### src/rtl/bell_buzzer_drv_57_if.sv
// Request/response bundle between the chime comparator and the bell pattern generator.
// The requester drives the sound request and silence key; the driver returns the pin and status levels.
interface bell_buzzer_drv_57_if;
    logic sound_e_57;
    logic sound_model_57;
    logic stop_57;
    logic buzzer_57;
    logic led_57;
    logic busy_57;
    logic done_57;

    modport master (
        output sound_e_57,
        output sound_model_57,
        output stop_57,
        input  buzzer_57,
        input  led_57,
        input  busy_57,
        input  done_57
    );

    modport slave (
        input  sound_e_57,
        input  sound_model_57,
        input  stop_57,
        output buzzer_57,
        output led_57,
        output busy_57,
        output done_57
    );
endinterface

### src/rtl/bell_buzzer_drv_57.sv
// Bell pattern generator: turns each rising request edge into a timed series of tone beeps
// (alarm or hourly chime), mirrors ON phases on an LED and pulses done at the end or on silence.
module bell_buzzer_drv_57 #(
    parameter int MS_DIV       = 50000,
    parameter int ALARM_HALF   = 12500,
    parameter int CHIME_HALF   = 25000,
    parameter int ALARM_ON_MS  = 500,
    parameter int ALARM_OFF_MS = 500,
    parameter int ALARM_BEEPS  = 60,
    parameter int CHIME_ON_MS  = 200,
    parameter int CHIME_OFF_MS = 200,
    parameter int CHIME_BEEPS  = 3
) (
    input  logic                    clk_50m_57,
    input  logic                    rst_n_57,
    bell_buzzer_drv_57_if.slave     bus
);

    typedef enum logic [1:0] {
        ST_IDLE = 2'd0,
        ST_ON   = 2'd1,
        ST_OFF  = 2'd2
    } state_t;

    localparam logic [15:0] PRESC_M1 = 16'(MS_DIV - 1);

    // Per-mode timing tables, index 0 = alarm, 1 = chime; stored as terminal (N-1) values.
    logic [15:0] half_m1_tab [2];
    logic [9:0]  on_m1_tab   [2];
    logic [9:0]  off_m1_tab  [2];
    logic [6:0]  beeps_tab   [2];

    genvar gi;
    generate
        for (gi = 0; gi < 2; gi++) begin : g_mode
            localparam int HALF  = (gi == 0) ? ALARM_HALF   : CHIME_HALF;
            localparam int ON_T  = (gi == 0) ? ALARM_ON_MS  : CHIME_ON_MS;
            localparam int OFF_T = (gi == 0) ? ALARM_OFF_MS : CHIME_OFF_MS;
            localparam int BEEPS = (gi == 0) ? ALARM_BEEPS  : CHIME_BEEPS;
            assign half_m1_tab[gi] = 16'(HALF - 1);
            assign on_m1_tab[gi]   = 10'(ON_T - 1);
            assign off_m1_tab[gi]  = 10'(OFF_T - 1);
            assign beeps_tab[gi]   = 7'(BEEPS);
        end
    endgenerate

    state_t      state_reg;
    state_t      state_next;
    logic        e_d_reg;
    logic        mode_reg;
    logic [6:0]  beep_cnt_reg;
    logic [15:0] presc_reg;
    logic [9:0]  phase_reg;
    logic [15:0] tone_reg;
    logic        buzzer_reg;
    logic        stop_done_reg;

    logic        start;
    logic        preempt;
    logic        tick;
    logic        on_end;
    logic        off_end;
    logic        end_now;
    logic        load_seq;
    logic        stop_done_next;

    assign start   = bus.sound_e_57 & ~e_d_reg;
    // Only an alarm request may cut short a running chime.
    assign preempt = start & ~bus.sound_model_57 & mode_reg;
    assign tick    = (presc_reg == PRESC_M1);
    assign on_end  = tick && (phase_reg == on_m1_tab[mode_reg]);
    assign off_end = tick && (phase_reg == off_m1_tab[mode_reg]);
    assign end_now = (state_reg == ST_OFF) && off_end && (beep_cnt_reg == 7'd0);

    always_ff @(posedge clk_50m_57 or negedge rst_n_57) begin
        if (!rst_n_57) begin
            state_reg <= ST_IDLE;
        end else begin
            state_reg <= state_next;
        end
    end

    always_comb begin
        state_next     = state_reg;
        load_seq       = 1'b0;
        stop_done_next = 1'b0;
        unique case (state_reg)
            ST_IDLE: begin
                if (start) begin
                    load_seq   = 1'b1;
                    state_next = ST_ON;
                end
            end
            ST_ON: begin
                if (bus.stop_57) begin
                    state_next     = ST_IDLE;
                    stop_done_next = 1'b1;
                end else if (preempt) begin
                    load_seq   = 1'b1;
                    state_next = ST_ON;
                end else if (on_end) begin
                    state_next = ST_OFF;
                end
            end
            ST_OFF: begin
                if (bus.stop_57) begin
                    state_next     = ST_IDLE;
                    // A natural end already pulses done this cycle; avoid a second pulse.
                    stop_done_next = ~end_now;
                end else if (preempt) begin
                    load_seq   = 1'b1;
                    state_next = ST_ON;
                end else if (off_end) begin
                    state_next = (beep_cnt_reg == 7'd0) ? ST_IDLE : ST_ON;
                end
            end
            default: begin
                state_next = ST_IDLE;
            end
        endcase
    end

    always_ff @(posedge clk_50m_57 or negedge rst_n_57) begin
        if (!rst_n_57) begin
            e_d_reg       <= 1'b0;
            mode_reg      <= 1'b0;
            beep_cnt_reg  <= 7'd0;
            presc_reg     <= 16'd0;
            phase_reg     <= 10'd0;
            tone_reg      <= 16'd0;
            buzzer_reg    <= 1'b0;
            stop_done_reg <= 1'b0;
        end else begin
            e_d_reg       <= bus.sound_e_57;
            stop_done_reg <= stop_done_next;
            if (load_seq) begin
                mode_reg     <= bus.sound_model_57;
                beep_cnt_reg <= beeps_tab[bus.sound_model_57];
                presc_reg    <= 16'd0;
                phase_reg    <= 10'd0;
                tone_reg     <= 16'd0;
                buzzer_reg   <= 1'b1;
            end else if (state_next != state_reg) begin
                presc_reg  <= 16'd0;
                phase_reg  <= 10'd0;
                tone_reg   <= 16'd0;
                buzzer_reg <= (state_next == ST_ON);
                if (state_next == ST_OFF) begin
                    beep_cnt_reg <= beep_cnt_reg - 7'd1;
                end
            end else if (state_reg != ST_IDLE) begin
                if (tick) begin
                    presc_reg <= 16'd0;
                    phase_reg <= phase_reg + 10'd1;
                end else begin
                    presc_reg <= presc_reg + 16'd1;
                end
                if (state_reg == ST_ON) begin
                    if (tone_reg == half_m1_tab[mode_reg]) begin
                        tone_reg   <= 16'd0;
                        buzzer_reg <= ~buzzer_reg;
                    end else begin
                        tone_reg <= tone_reg + 16'd1;
                    end
                end
            end
        end
    end

    assign bus.buzzer_57 = buzzer_reg & (state_reg == ST_ON);
    assign bus.led_57    = (state_reg == ST_ON);
    assign bus.busy_57   = (state_reg != ST_IDLE);
    assign bus.done_57   = end_now | stop_done_reg;

endmodule

### src/flat_wrapper.sv
// flat-port wrapper written by rule: the top's interface ports become plain ports
module bell_buzzer_drv_57_flat 
#(
    parameter int MS_DIV       = 50000,
    parameter int ALARM_HALF   = 12500,
    parameter int CHIME_HALF   = 25000,
    parameter int ALARM_ON_MS  = 500,
    parameter int ALARM_OFF_MS = 500,
    parameter int ALARM_BEEPS  = 60,
    parameter int CHIME_ON_MS  = 200,
    parameter int CHIME_OFF_MS = 200,
    parameter int CHIME_BEEPS  = 3
)
  (clk_50m_57, rst_n_57, bus_sound_e_57, bus_sound_model_57, bus_stop_57, bus_buzzer_57, bus_led_57, bus_busy_57, bus_done_57);
  bell_buzzer_drv_57_if bus_i ();
  input  logic clk_50m_57;
  input  logic rst_n_57;
  input wire logic [$bits(bus_i.sound_e_57)-1:0] bus_sound_e_57;
  input wire logic [$bits(bus_i.sound_model_57)-1:0] bus_sound_model_57;
  input wire logic [$bits(bus_i.stop_57)-1:0] bus_stop_57;
  output wire logic [$bits(bus_i.buzzer_57)-1:0] bus_buzzer_57;
  output wire logic [$bits(bus_i.led_57)-1:0] bus_led_57;
  output wire logic [$bits(bus_i.busy_57)-1:0] bus_busy_57;
  output wire logic [$bits(bus_i.done_57)-1:0] bus_done_57;
  assign bus_i.sound_e_57 = bus_sound_e_57;
  assign bus_i.sound_model_57 = bus_sound_model_57;
  assign bus_i.stop_57 = bus_stop_57;
  assign bus_buzzer_57 = bus_i.buzzer_57;
  assign bus_led_57 = bus_i.led_57;
  assign bus_busy_57 = bus_i.busy_57;
  assign bus_done_57 = bus_i.done_57;
  bell_buzzer_drv_57 #(.MS_DIV(MS_DIV), .ALARM_HALF(ALARM_HALF), .CHIME_HALF(CHIME_HALF), .ALARM_ON_MS(ALARM_ON_MS), .ALARM_OFF_MS(ALARM_OFF_MS), .ALARM_BEEPS(ALARM_BEEPS), .CHIME_ON_MS(CHIME_ON_MS), .CHIME_OFF_MS(CHIME_OFF_MS), .CHIME_BEEPS(CHIME_BEEPS)) u_core (.clk_50m_57(clk_50m_57), .rst_n_57(rst_n_57), .bus(bus_i));
endmodule
### config.mk
export PLATFORM = asap7
export DESIGN_NAME = bell_buzzer_drv_57_flat
export DESIGN_NICKNAME = d
export VERILOG_FILES = /design/src/rtl/bell_buzzer_drv_57_if.sv /design/src/rtl/bell_buzzer_drv_57.sv /design/src/flat_wrapper.sv
export SDC_FILE = /design/constraint.sdc
export NUM_CORES = 1
export LEC_CHECK = 0
export BUFFER_PORTS_ARGS = -buffer_cell BUFx2_ASAP7_75t_R
export CORE_AREA = 2 2 12.4 12.6
export CORNER = BC
export CTS_BUF_LIST = BUFx4_ASAP7_75t_R BUFx8_ASAP7_75t_R
export DETAILED_ROUTE_END_ITERATION = 7
export DIE_AREA = 0 0 14.4 14.6
export MAX_ROUTING_LAYER = M5
export PLACE_DENSITY = 0.71
export SKIP_CTS_REPAIR_TIMING = 1
export SKIP_LAST_GASP = 1
export SLEW_MARGIN = 10
export SYNTH_ARGS = -nofsm -noshare
export SYNTH_HDL_FRONTEND = slang
export SYNTH_SLANG_ARGS = --single-unit
### constraint.sdc
# times in ps, capacitances in fF
create_clock -name clk_50m_57 -period 356 [get_ports clk_50m_57]
set_clock_uncertainty 15 [all_clocks]
set_input_delay 106.8 -clock clk_50m_57 [delete_from_list [all_inputs] [get_ports clk_50m_57]]
set_output_delay 106.8 -clock clk_50m_57 [all_outputs]
set_load 10 [all_outputs]
==> impl_metrics.yaml, run 1 <==
status:
  outcome: "finished with violations"
  violations: "setup timing"
layout:
  postLayoutCellArea_um2: 53.9
  nets: 408
  antenna-diode-count: 0
  drive_above_1_share_pct: 25.3
  fillers: 534
  area_growth_pct: 14.9
critical_path:
  path_class: "reg -> out"
  start_kind: "flip-flop"
  critPathArrivalTime_ps: 244
  path_max_fanout: 5
  crit_required_ps: 234
  endpoint_kind: "output pin"
hold_path:
  hold_class: "reg -> reg"
floorplan:
  die_x_um: 14.4
  start_util_pct: 44.3
  die_area_um2: 210
  fp.dieH_um: 14.6
  core_area_um2: 106
  rows: 38
  num_io_pins: 9
grt:
  grt_use_total_pct: 6.08
  first_global_vias: 2952
  overflow: 0
  grt_max_degree: 56
  grt_pass1_wl_um: 1340
sta:
  rsz0062_at_grt: "true"
  whs_ps: 24.6
  max_freq_mhz: 2730
  fin_crit_sh_pct: 103
  slew_headroom_pct: 41.1
  finalSetupViolCount: 1
  tns_ps: -10.2
  slew_viol_final: 0
  postLayoutSetupSlackWorst_ps: -10.2
  finalHoldViolCount: 0
  period_needed_ps: 366
  tightest_slew_ps: 189
placement:
  port_buffers: 8
  place_congestion: 0.613
  placed_area_um2: 52.7
  dp_hpwl_um: 592
  place_ws_ps: 8.75
pwr:
  vdd_ir_drop_max_v: 0.00531
  p_per_area_mw_per_mm2: 9260
  p_leak_nw: 26.4
  power_mw: 0.499
route:
  first_pass_iters: 2
  wl_per_cell_um: 1.68
  drtIter0Drc: 64
  drtAntennaViolNets: 0
  vias: 3284
  wl_m4_um: 50
  drc: 0
  vias_per_cell: 6.86
  wl_m2_um: 322
  wl_m3_um: 414
  drt-total-wl_um: 804
cts:
  root_buffer: "BUFx4"
  cts_buffer_depth: 2
  cts_made_buffers: 5
  h-tree-depth: 2
  clk_pin_slew_ps: 22
  clock-sinks: 55
  cts_tree: "done"
  clk_latency_ps: 45
synth:
  ys_seq_area_share_pct: 44.5
  yosys_warnings: 1
  syn_area_per_cell_um2: 0.146
  synth.most_common_cell: "DFFASRHQNx1"
  async_flop_share_pct: 100
  synthTopCellsByArea: "DFFASRHQNx1 44%, AND3x1 5.8%, AND2x2 4.5%, NAND2x1 4.5%, AO21x1 4.3%"
  synth_area_leader_cell: "DFFASRHQNx1"
  syn_inst: 321
  synth_top_cells_by_count: "55 x DFFASRHQNx1, 31 x AND3x1, 25 x INVx1"
  synth-seq-cells: 55
  synthFlopType: "DFFASRHQNx1"
  synth_top_area_share_pct: 44.5
  syn_area_um2: 46.9
  synth_cell_type_count: 37
run:
  drv_cap: 0
## layout make-up
cell class	instances	area [um2]	share of cell area, %
tap	76	2.22	4.11
clock inverter	1	0.0729	0.135
tie	55	2.41	4.46
inverter	26	1.15	2.14
clock buffer	6	0.612	1.14
multi-input combinational	232	24.2	44.9
sequential	55	20.8	38.7
timing repair buffer	28	2.41	4.46
## layer usage
metal	track usage (%)	part of all wire, %	vias to the layer above
M1	-	-	1247
M2	10.7	40	1875
M3	9.62	51	148
M4	1.18	6.2	14
M5	1.11	2.1	0
M6	-	0	0
M7	-	0	-
## placed cells by master (no fill, tap or decap), types with 2 or more instances in the layout
cell / count
AND2x2: 24
AND3x1: 31
AND4x1: 12
AND5x1: 8
AO21x1: 23
AO21x2: 3
AO32x1: 8
AOI21x1: 3
BUFx2: 7
BUFx3: 20
BUFx4: 6
DFFASRHQNx1: 55
INVx1: 25
NAND2x1: 24
NOR2x1: 16
OA211x2: 5
OA21x2: 3
OAI21x1: 15
OR2x2: 9
OR3x1: 10
OR4x1: 7
OR5x1: 5
TIEHIx1: 55
XNOR2x1: 2
XNOR2x2: 11
XOR2x2: 4
## report_power, final
group / total (mW) / switching, mW / internal (mW) / leakage [nW]
Combinational: 0.165 / 0.0846 / 0.0800 / 20.2
Sequential: 0.220 / 0.0311 / 0.189 / 5.72
Clock: 0.115 / 0.0722 / 0.0423 / 0.506
Total: 0.499 / 0.188 / 0.311 / 26.4
## cells by family (layout without fill, tap and decap cells)
group | count (synthesis) | in the layout | synth area share, %
adders and majority gates | 1 | 1 | 0.280
buffers and inverters | 33 | 61 | 3.89
and+or+nand+nor | 150 | 150 | 30.5
AOI/OAI and AO/OA | 64 | 64 | 14.9
DFF | 55 | 55 | 44.5
xor gates and xnor gates | 17 | 17 | 5.88
other | 1 | 55 | 0.0933
## through the flow
step,util (%),std cells
6_report,50.9,479
3_5_place_dp,49.8,467
5_1_grt,50.9,479
2_1_floorplan,-,375
4_1_cts,50.5,474
3_3_place_gp,49.8,467
## worst paths after layout
| kind | from | endpoint | slack, ps | depth (start not counted) |
|---|---|---|---|---|
| max | u_core.presc_reg[1]$_DFFE_PN0P_ | bus_done_57 | -10 | 7 |
| min | u_core.buzzer_reg$_DFFE_PN0P_ | u_core.buzzer_reg$_DFFE_PN0P_ | 25 | 1 |
| max reg2reg | u_core.presc_reg[11]$_DFFE_PN0P_ | u_core.tone_reg[9]$_DFFE_PN0P_ | 52 | 9 |
| min reg2reg | u_core.buzzer_reg$_DFFE_PN0P_ | u_core.buzzer_reg$_DFFE_PN0P_ | 25 | 1 |
| max in group asynchronous | rst_n_57 | u_core.presc_reg[4]$_DFFE_PN0P_ | 207 | 1 |
| min in group asynchronous | rst_n_57 | u_core.tone_reg[9]$_DFFE_PN0P_ | 79 | 1 |
## critical path: stages (launching register included)
cell	delay [ps]
DFFASRHQNx1	52
OR4x1	33
NOR2x1	12
AND5x2	36
NAND2x1	11
OR3x1	24
NAND2x1	11
BUFx6f	17
(Power assumes the default switching activity.)
==> run 2, diff against run 1 <==
- CORE_AREA: 2 2 12.4 12.6 -> 2 2 10.9 11.1
- DIE_AREA: 0 0 14.4 14.6 -> 0 0 12.9 13.1
- PLACE_DENSITY: 0.71 -> 0.88
==> run 2 against run 1 <==
- the flow still finishes with violations (setup timing)
- utilization up 18 points
- sequential cell count unchanged
- register-to-register slack worse by 14 ps
- non-clock buffer count up 3
- combinational power about the same
- worst hold slack better by 0.26 ps
- design area about the same
- via count up 0.64%
==> impl_metrics.yaml, run 2 (same netlist as run 1, synthesis figures left out) <==
floorplan:
  rows: 33
  num_io_pins: 9
  core_area_um2: 78.4
  start_util_pct: 59.8
  die_area_um2: 169
  die_x_um: 12.9
  fp.dieH_um: 13.1
placement:
  dp_hpwl_um: 591
  dp.cells: 453
  port_buffers: 8
  placed_area_um2: 52.1
  place_congestion: 0.623
  place_ws_ps: 9.02
cts:
  cts_tree: "done"
  clk_pin_slew_ps: 22
  root_buffer: "BUFx4"
  h-tree-depth: 2
  cts_buffer_depth: 2
  cts_made_buffers: 5
  clock-sinks: 55
  clk_latency_ps: 45
route:
  drc: 0
  vias_per_cell: 6.99
  drtAntennaViolNets: 0
  vias: 3305
  first_pass_iters: 3
  drt-total-wl_um: 816
  drtIter0Drc: 113
  wl_per_cell_um: 1.73
sta:
  tns_ps: -7.53
  period_needed_ps: 364
  max_freq_mhz: 2750
  slew_viol_final: 0
  finalHoldViolCount: 0
  tightest_slew_ps: 192
  rsz0062_at_grt: "true"
  whs_ps: 24.8
  fin_crit_sh_pct: 102
  slew_headroom_pct: 39.9
  postLayoutSetupSlackWorst_ps: -7.53
  finalSetupViolCount: 1
layout:
  postLayoutCellArea_um2: 53.9
  stdcell_count: 473
  nets: 411
  final_cell_mix: "55 x DFFASRHQNx1, 55 x TIEHIx1, 31 x AND3x1"
  multi_input_area_um2: 24.2
  fillers: 374
  antenna-diode-count: 0
  drive_above_1_share_pct: 26.0
  seqCellArea_um2: 20.8
  area_growth_pct: 15.0
  fin_util_pct: 68.8
critical_path:
  start_kind: "flip-flop"
  crit_required_ps: 234
  path_class: "reg -> out"
  critPathArrivalTime_ps: 242
  path_max_fanout: 7
  endpoint_kind: "output pin"
grt:
  grt_pass1_wl_um: 1350
  grt_use_total_pct: 7.71
  overflow: 0
  grt_max_degree: 56
  first_global_vias: 3002
pwr:
  p_leak_nw: 26.9
  p_per_area_mw_per_mm2: 9330
  p_comb_share_pct: 32.7
  p_seq_share_pct: 43.9
  intPower_mw: 0.312
  p_sw_share_pct: 38.0
  pwr-share-clk_pct: 23.4
  power_switching_mw: 0.191
  vdd_ir_drop_max_v: 0.00281
  power_mw: 0.503
status:
  violations: "setup timing"
  outcome: "finished with violations"
run:
  drv_cap: 0
hold_path:
  hold_class: "reg -> reg"
-- run 2: cell types whose count changed in the layout (fill, tap and decap cells not counted), sizes merged --
| cell | change |
|---|---|
| BUF | +3 |
| INV | +1 |
-- run 2: path summary, 6_finish.rpt --
path                       slack (ps)                             start                               end  cells after the start
max reg2reg                        38  u_core.presc_reg[11]$_DFFE_PN0P_    u_core.tone_reg[9]$_DFFE_PN0P_                      9
max in group asynchronous         205                          rst_n_57     u_core.state_reg[1]$_DFF_PN0_                      1
min                                25     u_core.buzzer_reg$_DFFE_PN0P_     u_core.buzzer_reg$_DFFE_PN0P_                      1
min in group asynchronous          75                          rst_n_57  u_core.presc_reg[10]$_DFFE_PN0P_                      1
min reg2reg                        25     u_core.buzzer_reg$_DFFE_PN0P_     u_core.buzzer_reg$_DFFE_PN0P_                      1
max                                -8   u_core.phase_reg[0]$_DFFE_PN0P_                       bus_done_57                      7
-- run 2: critical path, cell delays in order, from the launching register on --
cell,delay (ps)
DFFASRHQNx1,55
NOR2x1,17
AND5x1,33
OA21x2,25
NAND2x1,10
OR3x1,25
NAND2x1,13
BUFx6f,17
-- run 2: metal layers --
metal	vias up	global-route usage (%)	wire, um
M4	17	1.16	72
M1	1253	-	-
M5	0	1.06	15
M7	-	-	0
M2	1825	13.4	287
M6	0	-	0
M3	210	12.9	441
-- run 2: area by class of cell --
| class | count | share of cell area (%) |
|---|---|---|
| multi-input cells | 232 | 44.8 |
| flip-flops and latches | 55 | 38.6 |
| repair buffers | 31 | 4.95 |
| tie cells | 55 | 4.46 |
| well taps | 66 | 3.57 |
| inverters | 26 | 2.14 |
| clock buffers | 6 | 1.14 |
| clock inverters | 2 | 0.270 |
-- run 2: power by group through the flow --
stage	Sequential (mW)	Combinational, mW	Clock, mW
3_5_place_dp	0.231	0.147	0
6_report	0.221	0.164	0.118
2_1_floorplan	0.227	0.125	0
3_3_place_gp	0.230	0.145	0
4_1_cts	0.225	0.147	0.118
5_1_grt	0.223	0.172	0.125
